[config.mk]
export PLATFORM = ihp-sg13g2
export DESIGN_NAME = ball_multi
export DESIGN_NICKNAME = d
export VERILOG_FILES = /design/src/rtl/ball_pkg.sv /design/src/rtl/ball_axis_step.sv /design/src/rtl/ball_multi.sv
export SDC_FILE = /design/constraint.sdc
export NUM_CORES = 1
export LEC_CHECK = 0
export BUFFER_PORTS_ARGS = -buffer_cell sg13g2_buf_2
export CAP_MARGIN = 20
export CORE_MARGIN = 30
export CORE_UTILIZATION = 40
export CTS_CLUSTER_DIAMETER = 100
export CTS_CLUSTER_SIZE = 6
export DETAILED_ROUTE_END_ITERATION = 8
export SLEW_MARGIN = 20
export SYNTH_ARGS = -nofsm -noshare
export SYNTH_HDL_FRONTEND = slang
export SYNTH_HIERARCHICAL = 1
export SYNTH_SLANG_ARGS = --single-unit
[constraint.sdc]
create_clock -name i_clk -period 3.1 [get_ports i_clk]
set_clock_uncertainty 0.2 [all_clocks]
set_input_delay 0.155 -clock i_clk [delete_from_list [all_inputs] [get_ports i_clk]]
set_output_delay 0.155 -clock i_clk [all_outputs]
set_load 0.1 [all_outputs]
[src/rtl/ball_pkg.sv]
// rtl/ball_pkg.sv - shared constants, FSM states and per-ball constant functions
// Purpose: RGB colour constants, update FSM state enum, and the per-index
//          initial position, speed and colour functions used by ball_multi.
// Ports:   none (package).
package ball_pkg;

  localparam logic [2:0] RGB_BLACK   = 3'b000;
  localparam logic [2:0] RGB_RED     = 3'b001;
  localparam logic [2:0] RGB_GREEN   = 3'b010;
  localparam logic [2:0] RGB_YELLOW  = 3'b011;
  localparam logic [2:0] RGB_BLUE    = 3'b100;
  localparam logic [2:0] RGB_MAGENTA = 3'b101;
  localparam logic [2:0] RGB_CYAN    = 3'b110;
  localparam logic [2:0] RGB_WHITE   = 3'b111;

  typedef enum logic {
    ST_IDLE,
    ST_UPDATE
  } state_e;

  function automatic int ball_init_x(input int k);
    return 16 * k + 16;
  endfunction

  function automatic int ball_init_y(input int k);
    return 12 * k + 12;
  endfunction

  function automatic int ball_spd_x(input int k);
    return (k % 4) + 1;
  endfunction

  function automatic int ball_spd_y(input int k);
    return ((k + 1) % 4) + 1;
  endfunction

  // Colour never 0, so every ball is distinguishable from the background.
  function automatic logic [2:0] ball_colour(input int k);
    return 3'((k % 7) + 1);
  endfunction

endpackage

[src/rtl/ball_axis_step.sv]
// rtl/ball_axis_step.sv - one-frame step of a single axis with edge bounce
// Purpose: combinational position/direction update for one axis of one ball.
// Ports:   i_pos, i_dir (0 = +, 1 = -), i_spd, i_lim in;
//          o_pos_next, o_dir_next out.
module ball_axis_step
  import ball_pkg::*;
#(
  parameter int POS_W = 10
) (
  input  logic [POS_W-1:0] i_pos,
  input  logic             i_dir,
  input  logic [POS_W-1:0] i_spd,
  input  logic [POS_W-1:0] i_lim,
  output logic [POS_W-1:0] o_pos_next,
  output logic             o_dir_next
);

  // One extra bit so pos+spd can never wrap past the limit comparison.
  logic [POS_W:0] pos_w, spd_w, lim_w, sum_w;

  assign pos_w = {1'b0, i_pos};
  assign spd_w = {1'b0, i_spd};
  assign lim_w = {1'b0, i_lim};
  assign sum_w = pos_w + spd_w;

  always_comb begin
    o_pos_next = i_pos;
    o_dir_next = i_dir;
    if (!i_dir) begin
      if (sum_w >= lim_w) begin
        o_pos_next = i_lim;
        o_dir_next = 1'b1;
      end else begin
        o_pos_next = sum_w[POS_W-1:0];
      end
    end else begin
      if (pos_w <= spd_w) begin
        o_pos_next = '0;
        o_dir_next = 1'b0;
      end else begin
        o_pos_next = i_pos - i_spd;
      end
    end
  end

endmodule

[src/rtl/ball_multi.sv]
// rtl/ball_multi.sv - multi-ball bouncer with registered RGB pixel output
// Purpose: holds NUM_BALLS balls, steps them one per cycle after each vsync
//          rise, and renders the colour of the lowest-index covering ball.
// Ports:   i_clk, i_rst_n (async, active-low), i_vsync, i_freeze, i_visible,
//          i_hpos, i_vpos in; o_rgb (bit0 R, bit1 G, bit2 B), o_busy out.
module ball_multi
  import ball_pkg::*;
#(
  parameter int NUM_BALLS = 4,
  parameter int BALL_SIZE = 4,
  parameter int H_VISIBLE = 640,
  parameter int V_VISIBLE = 480,
  parameter int POS_W     = 10
) (
  input  logic             i_clk,
  input  logic             i_rst_n,
  input  logic             i_vsync,
  input  logic             i_freeze,
  input  logic             i_visible,
  input  logic [POS_W-1:0] i_hpos,
  input  logic [POS_W-1:0] i_vpos,
  output logic [2:0]       o_rgb,
  output logic             o_busy
);

  localparam int PW1   = POS_W + 1;
  localparam int IDX_W = (NUM_BALLS > 1) ? $clog2(NUM_BALLS) : 1;
  localparam logic [POS_W-1:0] LIM_X    = POS_W'(H_VISIBLE - BALL_SIZE);
  localparam logic [POS_W-1:0] LIM_Y    = POS_W'(V_VISIBLE - BALL_SIZE);
  localparam logic [IDX_W-1:0] LAST_IDX = IDX_W'(NUM_BALLS - 1);
  localparam logic [PW1-1:0]   SIZE_W   = PW1'(BALL_SIZE);

  state_e                          state_q, state_d;
  logic [IDX_W-1:0]                idx_q, idx_d;
  logic                            vsync_q;
  logic [2:0]                      rgb_q, rgb_d, hit_rgb;
  logic [NUM_BALLS-1:0][POS_W-1:0] x_q, y_q;
  logic [NUM_BALLS-1:0]            dir_x_q, dir_y_q;

  logic [POS_W-1:0] x_cur, y_cur, spd_x_cur, spd_y_cur, x_nxt, y_nxt;
  logic             dir_x_nxt, dir_y_nxt;

  // The single pair of steppers is time-shared across balls through idx.
  assign x_cur     = x_q[idx_q];
  assign y_cur     = y_q[idx_q];
  assign spd_x_cur = POS_W'(ball_spd_x(int'(idx_q)));
  assign spd_y_cur = POS_W'(ball_spd_y(int'(idx_q)));

  ball_axis_step #(.POS_W(POS_W)) u_step_x (
    .i_pos      (x_cur),
    .i_dir      (dir_x_q[idx_q]),
    .i_spd      (spd_x_cur),
    .i_lim      (LIM_X),
    .o_pos_next (x_nxt),
    .o_dir_next (dir_x_nxt)
  );

  ball_axis_step #(.POS_W(POS_W)) u_step_y (
    .i_pos      (y_cur),
    .i_dir      (dir_y_q[idx_q]),
    .i_spd      (spd_y_cur),
    .i_lim      (LIM_Y),
    .o_pos_next (y_nxt),
    .o_dir_next (dir_y_nxt)
  );

  always_comb begin
    state_d = state_q;
    idx_d   = idx_q;
    case (state_q)
      ST_IDLE: begin
        // Rises arriving while UPDATE runs never reach this branch.
        if (i_vsync && !vsync_q && !i_freeze) begin
          state_d = ST_UPDATE;
          idx_d   = '0;
        end
      end
      ST_UPDATE: begin
        if (idx_q == LAST_IDX) begin
          state_d = ST_IDLE;
        end else begin
          idx_d = idx_q + 1'b1;
        end
      end
      default: state_d = ST_IDLE;
    endcase
  end

  // Scan from the highest index down so the lowest covering index wins.
  always_comb begin
    hit_rgb = RGB_BLACK;
    for (int k = NUM_BALLS - 1; k >= 0; k--) begin
      if (({1'b0, i_hpos} >= {1'b0, x_q[k]}) &&
          ({1'b0, i_hpos} <  ({1'b0, x_q[k]} + SIZE_W)) &&
          ({1'b0, i_vpos} >= {1'b0, y_q[k]}) &&
          ({1'b0, i_vpos} <  ({1'b0, y_q[k]} + SIZE_W))) begin
        hit_rgb = ball_colour(k);
      end
    end
    rgb_d = i_visible ? hit_rgb : RGB_BLACK;
  end

  always_ff @(posedge i_clk or negedge i_rst_n) begin
    if (!i_rst_n) begin
      state_q <= ST_IDLE;
      idx_q   <= '0;
      // Held at 1 so a vsync already high at reset release is not an edge.
      vsync_q <= 1'b1;
      rgb_q   <= RGB_BLACK;
      dir_x_q <= '0;
      dir_y_q <= '0;
      for (int k = 0; k < NUM_BALLS; k++) begin
        x_q[k] <= POS_W'(ball_init_x(k));
        y_q[k] <= POS_W'(ball_init_y(k));
      end
    end else begin
      state_q <= state_d;
      idx_q   <= idx_d;
      vsync_q <= i_vsync;
      rgb_q   <= rgb_d;
      if (state_q == ST_UPDATE) begin
        x_q[idx_q]     <= x_nxt;
        y_q[idx_q]     <= y_nxt;
        dir_x_q[idx_q] <= dir_x_nxt;
        dir_y_q[idx_q] <= dir_y_nxt;
      end
    end
  end

  assign o_rgb  = rgb_q;
  assign o_busy = (state_q == ST_UPDATE);

endmodule

==> results of run 1 <==
cell usage after synthesis, types with 4 or more instances:
cell      count
nor4_1       31
nor4_2        7
buf_4        10
nand2b_1     69
a21oi_2       4
or3_1         8
nor3_2        4
a21oi_1     105
buf_8        10
a21o_1       39
dfrbpq_1     95
nand4_1      31
buf_2        33
or2_1        32
nor2_1      111
nand2_1     140
a22oi_1      33
nor2b_1      56
xor2_1       14
mux2_1       85
and4_1        7
nand3b_1     15
nor3_1       35
o21ai_1     179
mux4_1       22
nor2_2        6
and2_1       36
nand3_1      42
buf_1        68
and3_1       12
a221oi_1     50
xnor2_1      39
inv_1       107
stage by stage:
stage / utilization / hold WS, ps / std cells / setup slack (ps)
5_1_grt: 0.458 / 121 / 1814 / -157
6_report: 0.458 / 103 / 1814 / -18.6
3_5_place_dp: 0.431 / 94.5 / 1750 / -110
4_1_cts: 0.450 / 103 / 1781 / 0.950
2_1_floorplan: - / 5.84 / 1679 / 29.4
3_3_place_gp: 0.431 / 89.3 / 1750 / -95.8
flip-flops by register name, indices dropped and copies added, names as in the netlist:
name / cells
dir_x_q: 4
dir_y_q: 4
idx_q: 2
o_busy: 1
o_rgb: 3
vsync_q: 1
x_q: 40
y_q: 40
placed cells by master, fill, tap and decap left out, types with 6 or more instances in the layout:
cell	netlist	final
nand3_1	42	42
a22oi_1	33	33
xnor2_1	39	39
buf_16	1	16
mux4_1	22	22
nor3_1	35	33
and2_1	36	36
a221oi_1	50	50
and4_1	7	7
nand2_1	140	139
xor2_1	14	14
tielo	1	98
a21oi_2	4	6
or2_1	32	32
nand3b_1	15	15
inv_1	107	106
nor4_1	31	29
or3_1	8	8
nor2_1	111	109
nand2b_1	69	69
a21oi_1	105	103
nor2b_1	56	55
nor2_2	6	8
dfrbpq_1	95	92
mux2_1	85	85
buf_1	68	174
nand4_1	31	31
nor3_2	4	6
and3_1	12	12
buf_2	33	51
nor4_2	7	9
tiehi	1	34
buf_4	10	7
a21o_1	39	35
o21ai_1	179	179
worst min-delay path, cell delays in order, from the launching register on:
cell and delay (ps):
dfrbpq_1 190, nand2_1 40, o21ai_1 40
path summary, 6_finish.rpt:
check                         start  endpoint  cells past startpoint
setup / recovery           idx_q[1]   y_q[23]                     19
max in group asynchronous   i_rst_n   y_q[22]                      5
hold / removal              x_q[24]   x_q[24]                      2
hold reg to reg             x_q[24]   x_q[24]                      2
min in group asynchronous   i_rst_n   x_q[35]                      2
setup reg to reg           idx_q[1]   y_q[23]                     19
logic make-up (layout without fill, tap and decap cells):
family / count (synthesis) / after routing
other: 2 / 132
and+or+nand+nor: 649 / 649
muxes: 109 / 109
AOI/OAI and AO/OA: 410 / 410
xor gates and xnor gates: 53 / 53
buffers and inverters: 231 / 366
DFF: 95 / 95
metal layers:
layer	track usage	wire, um	up-vias
Metal1	-	-	5949
Metal2	0.182	24000	5442
Metal3	0.121	20900	383
Metal4	0.00368	2350	6
Metal5	0	16	-
cell type report:
type | count | area share
multi-input cells | 1221 | 0.599
flip-flops and latches | 95 | 0.209
repair buffers | 239 | 0.0881
tie cells | 132 | 0.0430
clock buffers | 17 | 0.0336
inverters | 109 | 0.0270
clock inverters | 1 | 0.000244
repair_timing:
item                       4_1_cts  5_1_grt
hold endpoints to repair         6        0
setup endpoints to repair       29       84
pin swaps                        8       43
hold buffers                     4        0
gates resized for setup          3       35
setup buffers                    9       33
==> reports/results.tsv, run 1 <==
metric	value	unit
outcome	complete, but fails checks	
failing checks	max-fanout violations, negative setup slack	
Seq cells post-synth	95	
final instance area	22300	sq um
sequential element share of the synthesized area	0.236	
Worst Tran Pin Value	446	ps
Critical Path Source Type	flip-flop	
WL/cell	26.1	um
Initial Utilization	0.406	
Via-to-Cell Ratio	6.49	
fin crit share	1.01	
Slowest-stage cell, CP	mux4_1	
Syn. warnings	5	
min-delay worst type	reg2reg	
Post-route DRC	0	
Layout area overhead	12.8	%
Multi-input gate area	13300	sq um
initial antenna violation count	0	
IO Pins	29	
Pre-antenna DRT Iters	5	
Num CTS Buffers	17	
Post-synth top flop	dfrbpq_1	
max-fanout violation count	1	
Register Area	4660	sq um
final hold violation count	0	
Iteration-0 DRC Markers	681	
maxcap violations	0	
largest net degree at the start of global routing	17	
post-synthesis compound-gate area fraction	0.213	
RSZ-0062 raised after global routing	yes	
post-synth top area cell	dfrbpq_1	
Filler cells	3053	
critical path class	reg2reg	
die area	79600	sq um
Skew-Pair Late Insertion Delay	300	ps
CTS root buffer	buf_8	
synth unique cells	42	
H-tree depth	4	
CP Capture Type	flip-flop	
share of cells above drive strength 1	0.0700	
crit path buf inv count	5	
post-synthesis simple-gate area fraction	0.297	
final setup TNS	-48.5	ps
main combinational cell family by area after synthesis	simple AND/OR/NAND/NOR gates	
DRT antenna net count	0	
Port Buffer Count	28	
CTS clock-pin slew for the worst setup and hold paths	30	ps
die span in y	282	um
Max Clock Freq	321	MHz
cell area after synthesis	19800	sq um
gr usage total	0.0749	
final number of max-transition violations	0	
Synth Instances	1549	
HPWL after DPL	38000	um
clk sinks	95	
CP delay by family, top	simple AND/OR/NAND/NOR gates	
nets	1840	
GPL Wtd Cong	0.482	
flop2flop setup slack	-20	ps
xor/xnor cell area share of the yosys netlist	0.0390	
vias in the first global route	11102	
min cycle time layout	3120	ps
Critical Path AT	3100	ps
core area	48600	sq um
Worst Slack Setup Final	-18.6	ps
worst-path cell chain	buf_8 -> mux4_1 -> buf_1 -> a22oi_1 -> nand4_1 -> buf_4 -> a221oi_1 -> a21oi_2 -> and3_1 -> nor4_2 -> nand2_1 -> nor3_1 -> nor4_2 -> buf_2 -> nor3_2 -> buf_1 -> a221oi_1 -> o21ai_1 -> mux2_1	
Vias	11780	
buffer levels on the longest clock path	2	
mux cell area share after synthesis	0.123	
largest cells by area after synthesis	dfrbpq_1 24%, o21ai_1 8.2%, mux2_1 7.8%	
CTS tree	done	
row count	58	
slowest stage delay, CP	270	ps
first-pass GRT wire length	72200	um
max_slew headroom	0.822	
n_diodes	0	
Final setup viols	4	
Syn Area/Cell	12.8	sq um
top-area cell type share of the netlist area	0.236	
tap cell instance count	0	
grt ovf	0	
Post-DP Area	21000	sq um
Crit path required time	3080	ps
Routed Wire Length	47300	um
Max FO, Critical Path	5	
die width	282	um
Power of run 1 is left out: the tool's default activity adds up to more than one toggle a clock period on the data nets, which glitch-free logic cannot reach.
==> run 2: changes to the inputs <==
- CELL_PAD_IN_SITES_DETAIL_PLACEMENT: unset -> 1
- CELL_PAD_IN_SITES_GLOBAL_PLACEMENT: unset -> 1
- PLACE_DENSITY_LB_ADDON: unset -> 0.1
==> run 2 against run 1 <==
Sequential share of layout area down 0.084 points. Non-clock buffer count increased by 8. Highest routed layer unchanged. Wire length increased by 10%. Sequential cell count unchanged. Cell count is 0.44% higher. Die area unchanged. The flow finishes with violations (max-fanout violations). Hold slack got worse by 49 ps. First-iteration DRC count is 19% lower. Register-to-register slack gained 60 ps. Critical path type unchanged.
==> reports/results.tsv, run 2 (synthesis gave the netlist of run 1 again) <==
metric	value	unit	change
min-delay src	i_freeze		
Vias	11571		-1.8%
Routed Wire Length	52100	um	+10%
GPL Wtd Cong	0.475		-1.5%
CP delay by family, top	simple AND/OR/NAND/NOR gates		
Initial Utilization	0.406		unchanged
WL/cell	28.6	um	+9.8%
max-fanout violation count	1		unchanged
nets	1848		+0.43%
min cycle time layout	3060	ps	-63.0 ps
gr usage total	0.0830		+0.00815
CTS clock-pin slew for the worst setup and hold paths	30	ps	about the same
H-tree depth	4		unchanged
Crit path required time	3080	ps	about the same
CTS tree	done		
Pre-antenna DRT Iters	4		-1
Critical R2R Launch	idx_q[1]		
initial antenna violation count	0		unchanged
share of cells above drive strength 1	0.0757		+0.00573
RSZ-0062 raised after global routing	yes		
Post-DP Area	21100	sq um	+0.58%
commonest cells after routing, fill and taps aside	179 x o21ai_1, 179 x buf_1, 137 x nand2_1		
Post-route DRC	0		unchanged
core area	48600	sq um	unchanged
final setup TNS	0	ps	+48.5 ps
fin crit share	0.986		-0.0203
final hold violation count	0		unchanged
largest net degree at the start of global routing	17		unchanged
first-pass GRT wire length	79000	um	+9.4%
vias in the first global route	11709		+5.5%
top flop regs	x_q: 40 flops, y_q: 40 flops		
row count	58		unchanged
IO Pins	29		unchanged
tap cell instance count	0		unchanged
R2R Path End	y_q[11]		
final number of max-transition violations	0		unchanged
Num CTS Buffers	17		unchanged
Critical Path AT	3040	ps	-60 ps
hold depth	4		+2
maxcap violations	0		unchanged
grt ovf	0		unchanged
worst-path cell chain	buf_8 -> mux4_1 -> buf_1 -> nand3_1 -> nand4_1 -> a221oi_1 -> a21oi_2 -> and3_1 -> nor4_2 -> nand3_1 -> a21oi_2 -> nor4_2 -> nor3_2 -> buf_8 -> buf_2 -> o21ai_1 -> o21ai_1 -> buf_2 -> mux2_1		
Iteration-0 DRC Markers	553		-19%
die span in y	282	um	unchanged
die area	79600	sq um	unchanged
Via-to-Cell Ratio	6.35		-2.2%
HPWL after DPL	42900	um	+13%
min-delay worst type	in2reg		
R2R depth	19		unchanged
crit path buf inv count	5		unchanged
Max Clock Freq	327	MHz	+2.1%
critical path class	reg2reg		
n_diodes	0		unchanged
Layout area overhead	13.1	%	
max_slew headroom	0.861		+0.0386
clk sinks	95		unchanged
slowest stage delay, CP	300	ps	+30 ps
buffer levels on the longest clock path	2		unchanged
DRT antenna net count	0		unchanged
Port Buffer Count	28		unchanged
fin cells	1822		+0.44%
CTS root buffer	buf_8		
Skew-Pair Late Insertion Delay	300	ps	about the same
final instance area	22300	sq um	+0.33%
Placed Cells	1766		+0.91%
die width	282	um	unchanged
Critical Path Source Type	flip-flop		
Final setup viols	0		-4
CP Capture Type	flip-flop		
Worst Tran Pin Value	349	ps	-96.7 ps
failing checks	max-fanout violations		
outcome	complete, but fails checks		
Slowest-stage cell, CP	mux4_1		
flop2flop setup slack	40	ps	+60 ps
Max FO, Critical Path	6		+1
hold-critical path endpoint	o_busy		
## run 2: tightest hold or removal path, delay by kind of cell
family	cells	cell delay, ps
muxes	1	140
buffers and inverters	2	130
and+or+nand+nor	1	90
## run 2: area by class of cell
type / instances / area [sq um]
multi-input cells: 1221 / 13400
flip-flops and latches: 95 / 4660
clock buffers: 17 / 749
clock inverters: 1 / 5.44
repair buffers: 247 / 2010
inverters: 109 / 601
tie cells: 132 / 958
fillers: 3681 / 26300
## run 2: how the worst max path moves through the flow
stage / startpoint / endpoint / slack, ps / cells after the start
floorplan: idx_q[1] / y_q[5] / 30 / 18
global placement: idx_q[1] / y_q[23] / -200 / 17
detailed placement: idx_q[1] / y_q[33] / -200 / 17
CTS: idx_q[1] / y_q[33] / -1 / 17
global route: idx_q[1] / y_q[1] / -140 / 20
finish: idx_q[1] / y_q[11] / 40 / 19
## run 2: per-stage QoR
step	hold slack, ps	utilization	worst slack, ps
2_1_floorplan	5.84	-	29.4
3_3_place_gp	109	0.434	-199
3_5_place_dp	112	0.434	-196
4_1_cts	50.4	0.452	-1.10
5_1_grt	57.3	0.460	-136
6_report	54.1	0.460	44.5
## run 2: metal layers
metal | global-route usage | up-vias | wire (um)
Metal5 | 0 | - | 29
Metal4 | 0.00112 | 2 | 1610
Metal3 | 0.132 | 214 | 22600
Metal2 | 0.207 | 5405 | 27900
Metal1 | - | 5950 | -
## run 2: timing repair
action                     CTS  global route
hold buffers                 3             0
setup buffers                7            29
pin swaps                    5            38
hold endpoints to repair     7             0
setup endpoints to repair   40            88
gates resized for setup      2            46
Power of run 2 is left out for the same reason.
==> run 3: changes to the inputs <==
- HOLD_SLACK_MARGIN: unset -> 0.1
==> run 3 against run 2 <==
The flow still finishes with violations (max-fanout violations). Critical endpoint is now y_q[33]. Critical path type unchanged. Highest routed layer unchanged. Global-route usage about the same. Wire length about the same. Maximum frequency rose by 0.20%. First-iteration DRC count grew 2.0%. Clock-buffer cell count stayed put. Sequential cell count stayed put. Cell count is 0.16% higher. Hold slack improved by 62 ps.
==> reports/results.tsv, run 3 (synthesis gave the netlist of run 1 again) <==
metric	value	unit	change
core area	48600	sq um	unchanged
Worst Tran Pin Value	349	ps	-0.193 ps
largest net degree at the start of global routing	17		unchanged
final number of max-transition violations	0		unchanged
worst hold margin	116	ps	+62.4 ps
post-layout util	0.461		+0.00101
GPL Wtd Cong	0.475		unchanged
row count	58		unchanged
Routed Wire Length	52100	um	about the same
RSZ-0062 raised after global routing	yes		
commonest cells after routing, fill and taps aside	179 x o21ai_1, 179 x buf_1, 137 x nand2_1		
vias in the first global route	11722		+0.11%
Crit path required time	3080	ps	about the same
WL/cell	28.6	um	-0.15%
Port Buffer Count	28		unchanged
Critical R2R Launch	idx_q[1]		
Filler cells	3678		-0.081%
fin cells	1825		+0.16%
die span in y	282	um	unchanged
min cycle time layout	3050	ps	-6.21 ps
first-pass GRT wire length	79000	um	about the same
outcome	complete, but fails checks		
initial antenna violation count	0		unchanged
H-tree depth	4		unchanged
Setup crit start	idx_q[1]		
IO Pins	29		unchanged
HPWL after DPL	42900	um	unchanged
CTS clock-pin slew for the worst setup and hold paths	30	ps	about the same
Num CTS Buffers	17		unchanged
final hold violation count	0		unchanged
share of cells above drive strength 1	0.0756		-0.000125
CP delay by family, top	simple AND/OR/NAND/NOR gates		
min-delay worst type	reg2reg		
Via-to-Cell Ratio	6.34		-0.12%
flop2flop setup slack	50	ps	about the same
buffer levels on the longest clock path	2		unchanged
Crit. path cell count	18		-1
nets	1851		+0.16%
n_diodes	0		unchanged
Max Clock Freq	328	MHz	+0.20%
CTS tree	done		
fin crit share	0.984		-0.00200
slowest stage delay, CP	300	ps	about the same
worst-path cell chain	buf_8 -> mux4_1 -> buf_1 -> nand3_1 -> nand4_1 -> a221oi_1 -> a21oi_2 -> and2_2 -> xnor2_1 -> nand3_1 -> nand4_1 -> nor4_2 -> nor3_2 -> buf_8 -> a221oi_1 -> o21ai_1 -> buf_2 -> mux2_1		
tap cell instance count	0		unchanged
critical path class	reg2reg		
crit path buf inv count	4		-1
maxcap violations	0		unchanged
Skew-Pair Late Insertion Delay	300	ps	about the same
CP Capture Type	flip-flop		
Initial Utilization	0.406		unchanged
failing checks	max-fanout violations		
Critical Path Source Type	flip-flop		
Slowest-stage cell, CP	mux4_1		
Layout area overhead	13.4	%	
Placed Cells	1766		unchanged
max-fanout violation count	1		unchanged
clk sinks	95		unchanged
R2R Path End	y_q[33]		
DRT antenna net count	0		unchanged
Vias	11576		+0.043%
hold depth	1		-3
Max FO, Critical Path	6		unchanged
die width	282	um	unchanged
Final setup viols	0		unchanged
CTS root buffer	buf_8		
Iteration-0 DRC Markers	564		+2.0%
max_slew headroom	0.861		about the same
Setup crit end	y_q[33]		
Pre-antenna DRT Iters	5		+1
Critical Path AT	3030	ps	about the same
R2R depth	18		-1
grt ovf	0		unchanged
Post-DP Area	21100	sq um	unchanged
top flop regs	x_q: 40 flops, y_q: 40 flops		
gr usage total	0.0831		about the same
Post-route DRC	0		unchanged
final instance area	22400	sq um	+0.22%
die area	79600	sq um	unchanged
==> run 3: cell count changes in the layout (fill, tap and decap cells not counted) <==
cell,delta
dlygate4sd3_1,+3
==> run 3: worst reg2reg max path, delay by kind of cell (launching register included) <==
family / cells / stage delay [ps]
xor gates and xnor gates: 1 / 140
and+or+nand+nor: 7 / 910
DFF: 1 / 200
muxes: 2 / 430
buffers and inverters: 4 / 410
AOI/OAI and AO/OA: 4 / 650
==> run 3: metal layers <==
layer	wire length, um	up-vias	global-route usage
Metal2	28300	5437	0.207
Metal3	22600	178	0.132
Metal4	1320	2	0.00112
Metal1	-	5959	-
Metal5	5	-	0
==> run 3: what timing repair did <==
item	4_1_cts	5_1_grt
endpoints found under the hold margin	9	0
pin swaps	5	38
hold buffers	6	0
gates cloned	0	0
endpoints found under the setup margin	40	88
resized for setup	2	46
setup buffers	7	29
==> run 3: area by class of cell <==
class	count	area (sq um)	share of cell area
clock buffer	17	749	0.0335
clock inverter	1	5.44	0.000243
inverter	109	601	0.0268
multi-input combinational	1221	13400	0.597
sequential	95	4660	0.208
tie	132	958	0.0428
timing repair buffer	250	2060	0.0921
==> run 3: metrics by stage <==
| stage | setup TNS, ps | setup WS (ps) |
|---|---|---|
| floorplan | 0 | 29.4 |
| finish | 0 | 50.7 |
| CTS | -1.10 | -1.10 |
| global placement | -3020 | -199 |
| global route | -3210 | -136 |
| detailed placement | -3500 | -196 |
==> run 3: how the worst min path moves through the flow <==
stage | start | endpoint | slack, ps
after floorplan | i_vsync | vsync_q | 6
after global placement | i_vsync | vsync_q | 110
after detailed placement | dir_y_q[1] | dir_y_q[1] | 110
after CTS | dir_y_q[1] | dir_y_q[1] | 120
after global routing | dir_x_q[2] | dir_x_q[2] | 130
final | dir_y_q[1] | dir_y_q[1] | 120
Power of run 3 is left out for the same reason.
